### src/rtl/buff_uart_pkg.sv
// Shared types for the buffered UART: FSM state encoding, status bit positions, read-path select.
// BUFF_UART_PARITY_EN adds the PARITY state.
package buff_uart_pkg;

    typedef enum logic [2:0] {
        ST_IDLE   = 3'd0,
        ST_START  = 3'd1,
        ST_DATA   = 3'd2,
`ifdef BUFF_UART_PARITY_EN
        ST_PARITY = 3'd3,
`endif
        ST_STOP   = 3'd4
    } uart_state_t;

    typedef enum logic [1:0] {
        RD_ZERO   = 2'd0,
        RD_RX     = 2'd1,
        RD_STATUS = 2'd2
    } rd_sel_t;

    localparam int STAT_RX_EMPTY    = 0;
    localparam int STAT_RX_FULL     = 1;
    localparam int STAT_TX_EMPTY    = 2;
    localparam int STAT_TX_FULL     = 3;
    localparam int STAT_RX_OVERRUN  = 4;
    localparam int STAT_FRAMING_ERR = 5;
    localparam int STAT_PARITY_ERR  = 6;
    localparam int STAT_TX_OVERFLOW = 7;

endpackage

### src/rtl/buff_uart_fifo.sv
// Synchronous FIFO with registered read data (updated on pop) and push/pop in the same cycle.
module buff_uart_fifo #(
    parameter int width       = 8,
    parameter int fifo_length = 16
) (
    input  logic             clock,
    input  logic             resetn,
    input  logic             push,
    input  logic             pop,
    input  logic [width-1:0] wr_data,
    output logic [width-1:0] rd_data,
    output logic             full,
    output logic             empty
);
    localparam int AW = $clog2(fifo_length);

    logic [width-1:0] mem [fifo_length];
    logic [AW-1:0]    wr_ptr_reg, rd_ptr_reg;
    logic [AW:0]      count_reg;
    logic             do_push, do_pop;

    assign full    = (count_reg == (AW+1)'(fifo_length));
    assign empty   = (count_reg == '0);
    assign do_pop  = pop && !empty;
    // A pop in the same cycle frees the slot a push on a full FIFO needs
    assign do_push = push && (!full || do_pop);

    always_ff @(posedge clock) begin
        if (do_push) mem[wr_ptr_reg] <= wr_data;
    end

    always_ff @(posedge clock or negedge resetn) begin
        if (!resetn) begin
            wr_ptr_reg <= '0;
            rd_ptr_reg <= '0;
            count_reg  <= '0;
            rd_data    <= '0;
        end else begin
            if (do_push) wr_ptr_reg <= wr_ptr_reg + AW'(1);
            if (do_pop) begin
                rd_ptr_reg <= rd_ptr_reg + AW'(1);
                rd_data    <= mem[rd_ptr_reg];
            end
            count_reg <= count_reg + (AW+1)'(do_push) - (AW+1)'(do_pop);
        end
    end
endmodule

### src/rtl/buff_uart_ctrl.sv
// Register-mapped UART with RX/TX FIFOs, sticky error flags and clear-on-read status.
// Define BUFF_UART_PARITY_EN to add a parity bit (parity_odd selects odd parity).
module buff_uart_ctrl
    import buff_uart_pkg::*;
#(
    parameter int width          = 8,
    parameter int fifo_length    = 16,
    parameter int address_width  = 4,
    parameter int rx_address     = 0,
    parameter int tx_address     = 1,
    parameter int status_address = 2,
    parameter int baud_rate      = 9600,
    parameter int clock_freq     = 460800,
    parameter int stop_bits      = 1
`ifdef BUFF_UART_PARITY_EN
    , parameter bit parity_odd   = 1'b0
`endif
) (
    input  logic                     clock,
    input  logic                     resetn,
    input  logic                     rx,
    output logic                     tx,
    input  logic                     read_enable,
    input  logic                     write_enable,
    input  logic [address_width-1:0] active_address,
    input  logic [width-1:0]         data_in,
    output logic [width-1:0]         data_out
);
    localparam int DIV = clock_freq / baud_rate;
    localparam int CW  = $clog2(DIV + 1);
    localparam int BW  = $clog2(width);
    localparam logic [CW-1:0] BIT_END   = CW'(DIV - 1);
    localparam logic [CW-1:0] BIT_MID   = CW'(DIV / 2);
    localparam logic [BW-1:0] LAST_DATA = BW'(width - 1);
    localparam logic [BW-1:0] LAST_STOP = BW'(stop_bits - 1);

    logic rx_rd, tx_wr, stat_rd;
    logic tx_full, tx_empty, tx_pop, rx_full, rx_empty, rx_pop, rx_push;
    logic [width-1:0] tx_rd_data, rx_rd_data;

    assign rx_rd   = read_enable && (active_address == address_width'(rx_address));
    assign stat_rd = read_enable && !rx_rd && (active_address == address_width'(status_address));
    assign tx_wr   = write_enable && (active_address == address_width'(tx_address));
    assign rx_pop  = rx_rd && !rx_empty;

    buff_uart_fifo #(.width(width), .fifo_length(fifo_length)) u_tx_fifo (
        .clock(clock), .resetn(resetn), .push(tx_wr), .pop(tx_pop), .wr_data(data_in),
        .rd_data(tx_rd_data), .full(tx_full), .empty(tx_empty));

    // ---------------- transmitter: the popped word stays on rd_data for the whole frame
    uart_state_t     tx_state_reg, tx_state_next;
    logic [CW-1:0]   tx_cnt_reg, tx_cnt_next;
    logic [BW-1:0]   tx_bit_reg, tx_bit_next;
    logic            tx_last;

    assign tx_last = (tx_cnt_reg == BIT_END);

    always_ff @(posedge clock or negedge resetn) begin
        if (!resetn) begin
            tx_state_reg <= ST_IDLE;
            tx_cnt_reg   <= '0;
            tx_bit_reg   <= '0;
        end else begin
            tx_state_reg <= tx_state_next;
            tx_cnt_reg   <= tx_cnt_next;
            tx_bit_reg   <= tx_bit_next;
        end
    end

    always_comb begin
        tx_state_next = tx_state_reg;
        tx_cnt_next   = tx_last ? '0 : tx_cnt_reg + CW'(1);
        tx_bit_next   = tx_bit_reg;
        tx_pop        = 1'b0;
        tx            = 1'b1;
        case (tx_state_reg)
            ST_IDLE: begin
                tx_cnt_next = '0;
                if (!tx_empty) begin
                    tx_state_next = ST_START;
                    tx_pop        = 1'b1;
                end
            end
            ST_START: begin
                tx = 1'b0;
                if (tx_last) begin
                    tx_state_next = ST_DATA;
                    tx_bit_next   = '0;
                end
            end
            ST_DATA: begin
                tx = tx_rd_data[tx_bit_reg];
                if (tx_last) begin
                    tx_bit_next = tx_bit_reg + BW'(1);
                    if (tx_bit_reg == LAST_DATA) begin
                        tx_bit_next = '0;
`ifdef BUFF_UART_PARITY_EN
                        tx_state_next = ST_PARITY;
`else
                        tx_state_next = ST_STOP;
`endif
                    end
                end
            end
`ifdef BUFF_UART_PARITY_EN
            ST_PARITY: begin
                tx = (^tx_rd_data) ^ parity_odd;
                if (tx_last) tx_state_next = ST_STOP;
            end
`endif
            ST_STOP: begin
                if (tx_last) begin
                    tx_bit_next = tx_bit_reg + BW'(1);
                    if (tx_bit_reg == LAST_STOP) begin
                        tx_bit_next = '0;
                        // back-to-back frames: next start bit follows the last stop bit directly
                        if (!tx_empty) begin
                            tx_state_next = ST_START;
                            tx_pop        = 1'b1;
                        end else begin
                            tx_state_next = ST_IDLE;
                        end
                    end
                end
            end
            default: tx_state_next = ST_IDLE;
        endcase
    end

    // ---------------- receiver
    logic            rx_meta_reg, rx_sync_reg, rx_prev_reg, armed_reg;
    logic [CW-1:0]   idle_cnt_reg;
    uart_state_t     rx_state_reg, rx_state_next;
    logic [CW-1:0]   rx_cnt_reg, rx_cnt_next;
    logic [BW-1:0]   rx_bit_reg, rx_bit_next;
    logic [width-1:0] rx_shift_reg, rx_shift_next;
    logic            rx_ferr_reg, rx_ferr_next, rx_perr_reg, rx_perr_next;
    logic            rx_last, stop_bad, ferr_evt, perr_evt;

    assign rx_last = (rx_cnt_reg == BIT_END);
    assign stop_bad = rx_ferr_reg || !rx_sync_reg;

    // Armed only after one full bit period of idle line following reset
    always_ff @(posedge clock or negedge resetn) begin
        if (!resetn) begin
            rx_meta_reg  <= 1'b1;
            rx_sync_reg  <= 1'b1;
            rx_prev_reg  <= 1'b1;
            armed_reg    <= 1'b0;
            idle_cnt_reg <= '0;
            rx_state_reg <= ST_IDLE;
            rx_cnt_reg   <= '0;
            rx_bit_reg   <= '0;
            rx_shift_reg <= '0;
            rx_ferr_reg  <= 1'b0;
            rx_perr_reg  <= 1'b0;
        end else begin
            rx_meta_reg  <= rx;
            rx_sync_reg  <= rx_meta_reg;
            rx_prev_reg  <= rx_sync_reg;
            if (!armed_reg) begin
                if (!rx_sync_reg)                 idle_cnt_reg <= '0;
                else if (idle_cnt_reg == BIT_END) armed_reg    <= 1'b1;
                else                              idle_cnt_reg <= idle_cnt_reg + CW'(1);
            end
            rx_state_reg <= rx_state_next;
            rx_cnt_reg   <= rx_cnt_next;
            rx_bit_reg   <= rx_bit_next;
            rx_shift_reg <= rx_shift_next;
            rx_ferr_reg  <= rx_ferr_next;
            rx_perr_reg  <= rx_perr_next;
        end
    end

    always_comb begin
        rx_state_next = rx_state_reg;
        rx_cnt_next   = rx_last ? '0 : rx_cnt_reg + CW'(1);
        rx_bit_next   = rx_bit_reg;
        rx_shift_next = rx_shift_reg;
        rx_ferr_next  = rx_ferr_reg;
        rx_perr_next  = rx_perr_reg;
        rx_push       = 1'b0;
        ferr_evt      = 1'b0;
        perr_evt      = 1'b0;
        case (rx_state_reg)
            ST_IDLE: begin
                rx_cnt_next  = '0;
                rx_bit_next  = '0;
                rx_ferr_next = 1'b0;
                rx_perr_next = 1'b0;
                if (armed_reg && rx_prev_reg && !rx_sync_reg) rx_state_next = ST_START;
            end
            ST_START: begin
                if (rx_cnt_reg == BIT_MID) begin
                    rx_cnt_next   = '0;
                    rx_state_next = rx_sync_reg ? ST_IDLE : ST_DATA;
                end
            end
            ST_DATA: begin
                if (rx_last) begin
                    rx_shift_next = {rx_sync_reg, rx_shift_reg[width-1:1]};
                    rx_bit_next   = rx_bit_reg + BW'(1);
                    if (rx_bit_reg == LAST_DATA) begin
                        rx_bit_next = '0;
`ifdef BUFF_UART_PARITY_EN
                        rx_state_next = ST_PARITY;
`else
                        rx_state_next = ST_STOP;
`endif
                    end
                end
            end
`ifdef BUFF_UART_PARITY_EN
            ST_PARITY: begin
                if (rx_last) begin
                    rx_perr_next  = rx_sync_reg != ((^rx_shift_reg) ^ parity_odd);
                    rx_state_next = ST_STOP;
                end
            end
`endif
            ST_STOP: begin
                if (rx_last) begin
                    rx_ferr_next = stop_bad;
                    rx_bit_next  = rx_bit_reg + BW'(1);
                    if (rx_bit_reg == LAST_STOP) begin
                        rx_state_next = ST_IDLE;
                        ferr_evt      = stop_bad;
                        perr_evt      = rx_perr_reg;
                        rx_push       = !stop_bad && !rx_perr_reg;
                    end
                end
            end
            default: rx_state_next = ST_IDLE;
        endcase
    end

    buff_uart_fifo #(.width(width), .fifo_length(fifo_length)) u_rx_fifo (
        .clock(clock), .resetn(resetn), .push(rx_push), .pop(rx_pop), .wr_data(rx_shift_reg),
        .rd_data(rx_rd_data), .full(rx_full), .empty(rx_empty));

    // ---------------- sticky flags: a set in the same cycle as a status read wins
    logic overrun_reg, framing_reg, parity_reg, tx_ovf_reg;
    logic [7:0]       status_byte;
    logic [width-1:0] status_word, status_snap_reg;
    rd_sel_t          rd_sel_reg;

    always_ff @(posedge clock or negedge resetn) begin
        if (!resetn) begin
            overrun_reg <= 1'b0;
            framing_reg <= 1'b0;
            parity_reg  <= 1'b0;
            tx_ovf_reg  <= 1'b0;
        end else begin
            overrun_reg <= (overrun_reg && !stat_rd) || (rx_push && rx_full && !rx_pop);
            framing_reg <= (framing_reg && !stat_rd) || ferr_evt;
            parity_reg  <= (parity_reg  && !stat_rd) || perr_evt;
            tx_ovf_reg  <= (tx_ovf_reg  && !stat_rd) || (tx_wr && tx_full && !tx_pop);
        end
    end

    always_comb begin
        status_byte                   = '0;
        status_byte[STAT_RX_EMPTY]    = rx_empty;
        status_byte[STAT_RX_FULL]     = rx_full;
        status_byte[STAT_TX_EMPTY]    = tx_empty;
        status_byte[STAT_TX_FULL]     = tx_full;
        status_byte[STAT_RX_OVERRUN]  = overrun_reg;
        status_byte[STAT_FRAMING_ERR] = framing_reg;
        status_byte[STAT_PARITY_ERR]  = parity_reg;
        status_byte[STAT_TX_OVERFLOW] = (width >= 8) && tx_ovf_reg;
        status_word                   = width'(status_byte);
    end

    always_ff @(posedge clock or negedge resetn) begin
        if (!resetn) begin
            rd_sel_reg      <= RD_ZERO;
            status_snap_reg <= '0;
        end else if (rx_rd) begin
            rd_sel_reg <= rx_empty ? RD_ZERO : RD_RX;
        end else if (stat_rd) begin
            rd_sel_reg      <= RD_STATUS;
            status_snap_reg <= status_word;
        end else if (read_enable) begin
            rd_sel_reg <= RD_ZERO;
        end
    end

    always_comb begin
        case (rd_sel_reg)
            RD_RX:     data_out = rx_rd_data;
            RD_STATUS: data_out = status_snap_reg;
            default:   data_out = '0;
        endcase
    end
endmodule

### config.mk
export PLATFORM = ihp-sg13g2
export DESIGN_NAME = buff_uart_ctrl
export DESIGN_NICKNAME = d
export VERILOG_FILES = /design/src/rtl/buff_uart_pkg.sv /design/src/rtl/buff_uart_fifo.sv /design/src/rtl/buff_uart_ctrl.sv
export SDC_FILE = /design/constraint.sdc
export NUM_CORES = 1
export LEC_CHECK = 0
export BUFFER_PORTS_ARGS = -buffer_cell sg13g2_buf_2
export CAP_MARGIN = 20
export CORE_ASPECT_RATIO = 1.1
export CORE_UTILIZATION = 60
export CTS_CLUSTER_SIZE = 6
export DETAILED_ROUTE_END_ITERATION = 6
export GPL_ROUTABILITY_DRIVEN = 1
export GPL_TIMING_DRIVEN = 0
export PLACE_DENSITY = 0.8
export SYNTH_ARGS = -nofsm -noshare
export SYNTH_HDL_FRONTEND = slang
export SYNTH_SLANG_ARGS = --single-unit
### constraint.sdc
create_clock -name clock -period 2.25 [get_ports clock]
set_clock_uncertainty 0.15 [all_clocks]
set_input_delay 0.225 -clock clock [delete_from_list [all_inputs] [get_ports clock]]
set_output_delay 0.225 -clock clock [all_outputs]
set_load 0.005 [all_outputs]
==> results of run 1 <==
-- worst max-delay path: cells and delay by family (launching register included) --
family	cells	cell delay, ns
mux	1	0.24
buf+inv	6	1.31
simple gates	2	0.13
flops	1	0.17
-- cell families after synthesis --
| kind of cell | count (synthesis) | synth area share (%) |
|---|---|---|
| multiplexers | 361 | 25.17 |
| buffers and inverters | 176 | 5.232 |
| AND/OR/NAND/NOR | 280 | 9.207 |
| XOR/XNOR | 24 | 1.117 |
| other | 1 | 0.02328 |
| AO/OA/AOI/OAI | 105 | 3.471 |
| flip-flops | 355 | 55.78 |
-- worst max-delay path by stage --
stage / cells past startpoint / slack [ns] / start / to
6_report: 9 / 0.12 / u_rx_fifo.rd_ptr_reg[1]$_DFFE_PN0P_ / u_rx_fifo.rd_data[0]$_DFFE_PN0P_
5_1_grt: 10 / -0.06 / tx_state_reg[1]$_DFFE_PN0P_ / u_tx_fifo.mem[10][6]$_DFFE_PP_
4_1_cts: 11 / 0.05 / rx_cnt_reg[1]$_DFF_PN0_ / u_rx_fifo.mem[11][7]$_DFFE_PP_
3_5_place_dp: 9 / -0.04 / u_rx_fifo.rd_ptr_reg[1]$_DFFE_PN0P_ / u_rx_fifo.rd_data[0]$_DFFE_PN0P_
3_3_place_gp: 9 / 0.25 / active_address[2] / u_rx_fifo.mem[7][7]$_DFFE_PP_
2_1_floorplan: 10 / 0.58 / rx_cnt_reg[0]$_DFF_PN0_ / u_rx_fifo.mem[11][0]$_DFFE_PP_
-- power groups by stage --
stage	sequential [mW]	combinational (mW)	clock, mW
after floorplan	9.33	1.35	0
after global placement	9.37	1.56	0
after detailed placement	9.39	1.64	0
after CTS	9.33	1.66	7.37
after global routing	9.36	1.78	7.62
final	9.33	1.68	7.35
-- layer usage --
layer   up-vias  wire length [um]  GRT usage [%]
Metal2     5217             31170          27.69
Metal1     5730                 -              -
Metal3      283             22540          15.24
Metal5        -                 0              0
Metal4        0              1902         0.4415
-- cells in the mapped netlist, drive strengths merged (6+ instances only) --
cell type and n:
or4 14, nand3 26, a21oi 34, nor4 38, nand4 8, mux4 65, inv 40, nand2 60
buf 136, nand2b 15, nor2 44, dfrbpq 355, a22oi 30, or2 11, a221oi 9, o21ai 26
mux2 296, and2 10, xor2 10, nor2b 7, a21o 6, xnor2 14, nand3b 10, nor3 27
-- area by class of cell --
class	count	share of cell area, %
Tie cell	256	4.925
Multi-Input combinational cell	770	32.24
Buffer	136	3.746
Timing Repair Buffer	122	2.688
Inverter	40	0.5771
Clock inverter	2	0.04328
Sequential cell	355	46.10
Clock buffer	81	9.681
-- repair_timing --
action,CTS,global route
hold endpoints to repair,48,0
setup endpoints to repair,22,175
hold buffers,10,0
gates cloned,0,0
resized for setup,1,5
pin swaps,1,3
setup buffers,2,7
-- per-stage QoR --
step / util (%) / setup TNS (ns) / total power [mW] / hold slack, ns
final: 74.20 / 0 / 18.36 / 0.04475
after global placement: 65.26 / 0 / 10.94 / 0.04453
after CTS: 74.06 / 0 / 18.36 / 0.04628
after global routing: 74.20 / -1.784 / 18.76 / 0.01628
after detailed placement: 66.49 / -0.1188 / 11.03 / 0.04291
after floorplan: - / 0 / 10.67 / 0.03358
==> metrics.md, run 1 <==
| Metric | Value |
|---|---|
| Top-level port count | 26 |
| Grt ovf | 0 |
| Clock network power share | 40.0% |
| Highest Clock Rate | 469.4 MHz |
| Cell count of the worst hold path | 0 |
| Post-placement setup slack | -0.04398 ns |
| Critical path endpoint category | flop |
| Clk slew on worst S/H paths | 0.02 ns |
| Period Utilization, post-route | 94.69% |
| Power Dens Cells | about 490 nW/um^2 |
| Clock insertion delay at the later pin of the skew report | between 0.4 and 0.5 ns |
| FF/Latch Area | 17,390 sq um |
| Series of cell instances along the critical path | buf_2, buf_2, buf_2, buf_1, buf_1, buf_1, mux2_1, nand3_1, nand3_1 |
| Portion of synthesized cell area occupied by the leading cell type | 55.78% |
| Synth-to-layout area growth | 21.00% |
| Multi-input gate area | ~12,000 sq um |
| Distinct cell type count of the synthesized netlist | 36 |
| Total Routing Usage GR | 10.50% |
| Tightest Hold Check Type | reg -> reg |
| Total clock sinks | about 360 |
| Drt drc | 0 |
| Avg Inst Size Synth | 23.95 sq um |
| Final Hold Violating Endpoints | 0 |
| Crit path kind | reg -> reg |
| Most common cell after layout, fill and taps aside | dfrbpq_1 |
| Number of global-route vias before repair | 11,790 |
| Pin count of the biggest net entering global routing | 17 |
| Routed via count divided by cell count | 6.373 |
| FILL cells | 1,909 |
| Maximum level of the CTS H-tree | 4 |
| Clock Root Buffer | buf_8 |
| Arrival time at the worst endpoint | 2.26 ns |
| CP required | 2.38 ns |
| Peak supply drop | 6.099 mV |
| Maximum cell stage delay along the critical path | 0.31 ns |
| Crit-path slowest cell | buf_1 |
| Final GP Congestion | 0.4688 |
| Primary flip-flop cell chosen by synthesis mapping | dfrbpq_1 |
| Placed inst area | 33,810 sq um |
| Final instance area | between 30,000 and 40,000 sq um |
| Post-layout instance count excluding filler cells | between 1,500 and 2,000 |
| Internal Power | 15.34 mW |
| Result of the run | complete, but fails checks |
| Starting density of the core | 61.32% |
| Net Switching | 3.022 mW |
| Worst Hold Path EP | rx_sync_reg$_DFF_PN1_ |
| DR iter-0 viols | 679 |
| Largest buffer count on any clock path | 3 |
| Overall die width | 252.4 um |
| Worst setup slack for register-to-register paths | 0.12 ns |
| Reg-to-Reg End | u_rx_fifo.rd_data[0]$_DFFE_PN0P_ |
| Number of diodes | 0 |
| Biggest registers after layout | u_rx_fifo.mem x128, u_tx_fifo.mem x128 |
| Detailed-route wire length per cell | 31.57 um |
| Number of flip-flops and latches in the synthesized netlist | 355 |
| Source of the worst hold timing path | rx_meta_reg$_DFF_PN1_ |
| Number of antenna violations at the first check in global routing | 0 |
| Slew at the pin closest to its max-slew limit | 0.4596 ns |
| Total CTS buffers | 77 |
| Top cells by area in the synthesized netlist | dfrbpq_1, mux2_1, mux4_1 |
| Total count of max-transition violations in the final report | 0 |
| Total length of routed wires | about 56,000 um |
| Period minus WS final | 2.130 ns |
| Leakage | 1128 nW |
| HPWL after detailed placement | 39,130 um |
| Die ar. | 69,170 sq um |
| Global-route wire length before repair | roughly 86,000 um |
| Area of the core | 50,850 sq um |
| Reg-to-reg critical path startpoint | u_rx_fifo.rd_ptr_reg[1]$_DFFE_PN0P_ |
| Sequential fraction of design power | between 50% and 60% |
| Post-Synthesis Cells | 1,302 |
| Number of iterations in the first detailed-routing pass | 5 |
| Worst-case setup margin in the final layout | 0.1196 ns |
| Syn. warnings | 1 |
| Port Buffer Count | 17 |
| Area of the mapped netlist | 31,180 sq um |
| Fraction of final layout cells with drive strength greater than 1 | 10.44% |
| Tapcells | 0 |
| Number of nets in the finished design | roughly 1,800 |
| Leading cell types in the layout, fill and taps excluded | dfrbpq_1, mux2_1, tiehi |
| Relative contribution of combinational cells to total power | roughly 9% |
| Max-cap viol count | 0 |
| Failing checks | max-fanout violations |
| Vert. Die Dim | 274.1 um |
| Via total after detailed routing | 11,230 |
| Setup crit start kind | flop |
| CTS tree | built |
| Max-Slew Margin vs Limit | 81.67% |
| Total number of placement rows | 62 |
| Highest net fanout along the worst path | 8 |
| Cell Count Post-Placement | 1,660 |
| Count of endpoints failing setup in the final report | 0 |
| Cell type contributing the most total cell area after synthesis | dfrbpq_1 |
| Post-DRT Antenna Nets | 0 |
| Sequential element share of the synthesized area | 55.78% |
| Sw frac | roughly 16% |
| Number of max-fanout violations in the final report | 1 |
| Depth of the worst register-to-register path | 9 |
No activity file was read; power rests on OpenSTA's default activity.
==> run 2: changes to the inputs <==
--- a/config.mk
+++ b/config.mk
@@ -5,7 +5,7 @@
 export SDC_FILE = /design/constraint.sdc
 export NUM_CORES = 1
 export LEC_CHECK = 0
-export BUFFER_PORTS_ARGS = -buffer_cell sg13g2_buf_2
+export BUFFER_PORTS_ARGS = -buffer_cell sg13g2_buf_1
 export CAP_MARGIN = 20
 export CORE_ASPECT_RATIO = 1.1
 export CORE_UTILIZATION = 60
==> run 2 against run 1 <==
Largest power group unchanged. Critical path depth unchanged. Combinational power hardly changed. Sequential cell count unchanged. Clock power about the same. Cell area down 0.24%. The flow still finishes with violations (max-fanout violations).
==> metrics.md, run 2 (synthesis gave the netlist of run 1 again) <==
| Metric | Value |
|---|---|
| Result of the run | complete, but fails checks |
| Failing checks | max-fanout violations |
| Drt drc | 0 (unchanged) |
| HPWL after detailed placement | 39,240 um (+0.28%) |
| Clk slew on worst S/H paths | 0.02 ns (about the same) |
| Starting density of the core | 61.32% (unchanged) |
| Max-Slew Margin vs Limit | 81.10% (-0.57 points) |
| Total count of max-transition violations in the final report | 0 (unchanged) |
| Total CTS buffers | 77 (unchanged) |
| Largest buffer count on any clock path | 3 (unchanged) |
| Top-level port count | 26 (unchanged) |
| DR iter-0 viols | 654 (-3.7%) |
| Highest net fanout along the worst path | 8 (unchanged) |
| Number of max-fanout violations in the final report | 1 (unchanged) |
| Arrival time at the worst endpoint | 2.23 ns (-0.03 ns) |
| Setup repair after global routing missed its margin | false |
| Hold slack | 0.04041 ns (-0.004347 ns) |
| Synth-to-layout area growth | 20.72% |
| Grt ovf | 0 (unchanged) |
| Max-cap viol count | 0 (unchanged) |
| Worst-case setup margin in the final layout | 0.1342 ns (+0.01467 ns) |
| Final Hold Violating Endpoints | 0 (unchanged) |
| Depth of the worst register-to-register path | 9 (unchanged) |
| Tightest Hold Check Type | reg -> reg |
| Metal4 Routed Length | 1813 um (-4.7%) |
| Post-DRT Antenna Nets | 0 (unchanged) |
| Detailed-route wire length per cell | 31.87 um (+0.96%) |
| WL Metal2 | 31,490 um (+1.0%) |
| Clock insertion delay at the later pin of the skew report | 0.39 ns (-0.02 ns) |
| Peak supply drop | 5.690 mV (-6.7%) |
| Cell Count Post-Placement | 1,661 (+0.060%) |
| Highest Clock Rate | 472.6 MHz (+0.69%) |
| Critical path endpoint category | flop |
| Leakage | 1135 nW (+0.67%) |
| WL Metal3 | 22,580 um (+0.16%) |
| CP required | 2.37 ns (about the same) |
| Post-layout instance count excluding filler cells | 1,755 (-0.40%) |
| Number of global-route vias before repair | 11,740 (-0.39%) |
| Area of the core | 50,850 sq um (unchanged) |
| Period Utilization, post-route | 94.03% (-0.65 points) |
| Routed via count divided by cell count | 6.472 (+1.5%) |
| Global-route wire length before repair | 86,590 um (+0.91%) |
| Highest metal used | Metal5 |
| Final GP Congestion | 0.4697 (+0.19%) |
| Via total after detailed routing | 11,360 (+1.1%) |
| Cell count of the worst hold path | 0 (unchanged) |
| Reg-to-Reg End | u_rx_fifo.rd_data[0]$_DFFE_PN0P_ |
| Overall die width | 252.4 um (unchanged) |
| Die ar. | 69,170 sq um (unchanged) |
| Number of iterations in the first detailed-routing pass | 5 (unchanged) |
| Setup crit start kind | flop |
| Worst setup slack for register-to-register paths | 0.13 ns (about the same) |
| Number of antenna violations at the first check in global routing | 0 (unchanged) |
| Total clock sinks | 355 (unchanged) |
| Period minus WS final | 2.116 ns (-0.01467 ns) |
| Count of endpoints failing setup in the final report | 0 (unchanged) |
| Number of nets in the finished design | 1,768 (-0.39%) |
| Vert. Die Dim | 274.1 um (unchanged) |
| Maximum level of the CTS H-tree | 4 (unchanged) |
| Slew at the pin closest to its max-slew limit | 0.4740 ns (+0.01435 ns) |
| Reg-to-reg critical path startpoint | u_rx_fifo.rd_ptr_reg[1]$_DFFE_PN0P_ |
| Post-placement setup slack | -0.03827 ns (+0.005706 ns) |
| Power Dens Cells | 489.0 nW/um^2 (+0.46%) |
| Leading cell types in the layout, fill and taps excluded | dfrbpq_1, mux2_1, tiehi |
| Clock Root Buffer | buf_8 |
| Pin count of the biggest net entering global routing | 17 (unchanged) |
| Worst Hold Path EP | rx_sync_reg$_DFF_PN1_ |
| Most common cell after layout, fill and taps aside | dfrbpq_1 |
| Tapcells | 0 (unchanged) |
| Source of the worst hold timing path | rx_meta_reg$_DFF_PN1_ |
| Biggest registers after layout | u_rx_fifo.mem x128, u_tx_fifo.mem x128 |
| CTS tree | built |
| Total length of routed wires | 55,930 um (+0.56%) |
| Fraction of final layout cells with drive strength greater than 1 | 9.459% (-0.98 points) |
| Total Routing Usage GR | 10.59% (+0.097 points) |
| Crit path kind | reg -> reg |
| Number of diodes | 0 (unchanged) |
| Port Buffer Count | 17 (unchanged) |
| Total number of placement rows | 62 (unchanged) |
-- run 2: changes by cell type in the layout (fill, tap and decap cells not counted), sizes merged --
cell	before	now
buf	329	322
-- run 2: layout make-up --
| type | instances | area, sq um |
|---|---|---|
| fillers | 1892 | 13210 |
| inverters | 40 | 217.7 |
| multi-input cells | 770 | 12150 |
| flip-flops and latches | 355 | 17390 |
| repair buffers | 115 | 934.4 |
| plain buffers | 136 | 1419 |
| tie cells | 256 | 1858 |
| clock inverters | 2 | 16.33 |
| clock buffers | 81 | 3652 |
-- run 2: worst max path at each step --
stage                                            end  slack, ns                                start  cells past startpoint
CTS                   u_rx_fifo.mem[12][7]$_DFFE_PP_       0.05              rx_cnt_reg[0]$_DFF_PN0_                     12
detailed placement  u_rx_fifo.rd_data[5]$_DFFE_PN0P_      -0.04  u_rx_fifo.rd_ptr_reg[1]$_DFFE_PN0P_                      9
global placement    u_tx_fifo.rd_data[6]$_DFFE_PN0P_      -0.80                               resetn                      1
floorplan             u_rx_fifo.mem[11][0]$_DFFE_PP_       0.58              rx_cnt_reg[0]$_DFF_PN0_                     10
global route        u_rx_fifo.rd_data[0]$_DFFE_PN0P_       0.02  u_rx_fifo.rd_ptr_reg[1]$_DFFE_PN0P_                      9
finish              u_rx_fifo.rd_data[0]$_DFFE_PN0P_       0.13  u_rx_fifo.rd_ptr_reg[1]$_DFFE_PN0P_                      9
-- run 2: layer usage --
| layer | track usage [%] | vias to the layer above |
|---|---|---|
| Metal5 | 0 | - |
| Metal4 | 0.3358 | 2 |
| Metal3 | 15.42 | 317 |
| Metal2 | 28.00 | 5337 |
| Metal1 | - | 5702 |
-- run 2: what timing repair did --
item / 4_1_cts / 5_1_grt
hold buffers: 10 / 0
pin swaps: 1 / 3
setup buffers: 1 / 0
resized for setup: 1 / 5
hold endpoints to repair: 48 / 0
endpoints found under the setup margin: 29 / 88
-- run 2: metrics by stage --
step                      TNS (ns)  power [mW]  util (%)  instance area (sq um)
after floorplan                  0       10.67         -                  33030
after global placement      -76.14       10.95     65.20                  33150
after detailed placement   -0.1087       11.04     66.44                  33780
after CTS                        0       18.39     74.00                  37630
after global routing             0       18.78     74.02                  37640
final                            0       18.40     74.02                  37640
-- run 2: power breakdown --
part | switching [mW] | total [mW] | internal [mW]
Clock | 2.19 | 7.38 | 5.19
Sequential | 0.169 | 9.33 | 9.16
Combinational | 0.710 | 1.70 | 0.986
-- run 2: worst max-delay path, cell delays in order, from the launching register on --
cell and delay, ns:
dfrbpq_1 0.17, buf_2 0.10, buf_2 0.24, buf_2 0.17, buf_1 0.30, buf_1 0.21
buf_1 0.28, mux2_1 0.24, nand3_1 0.05, nand3_1 0.07
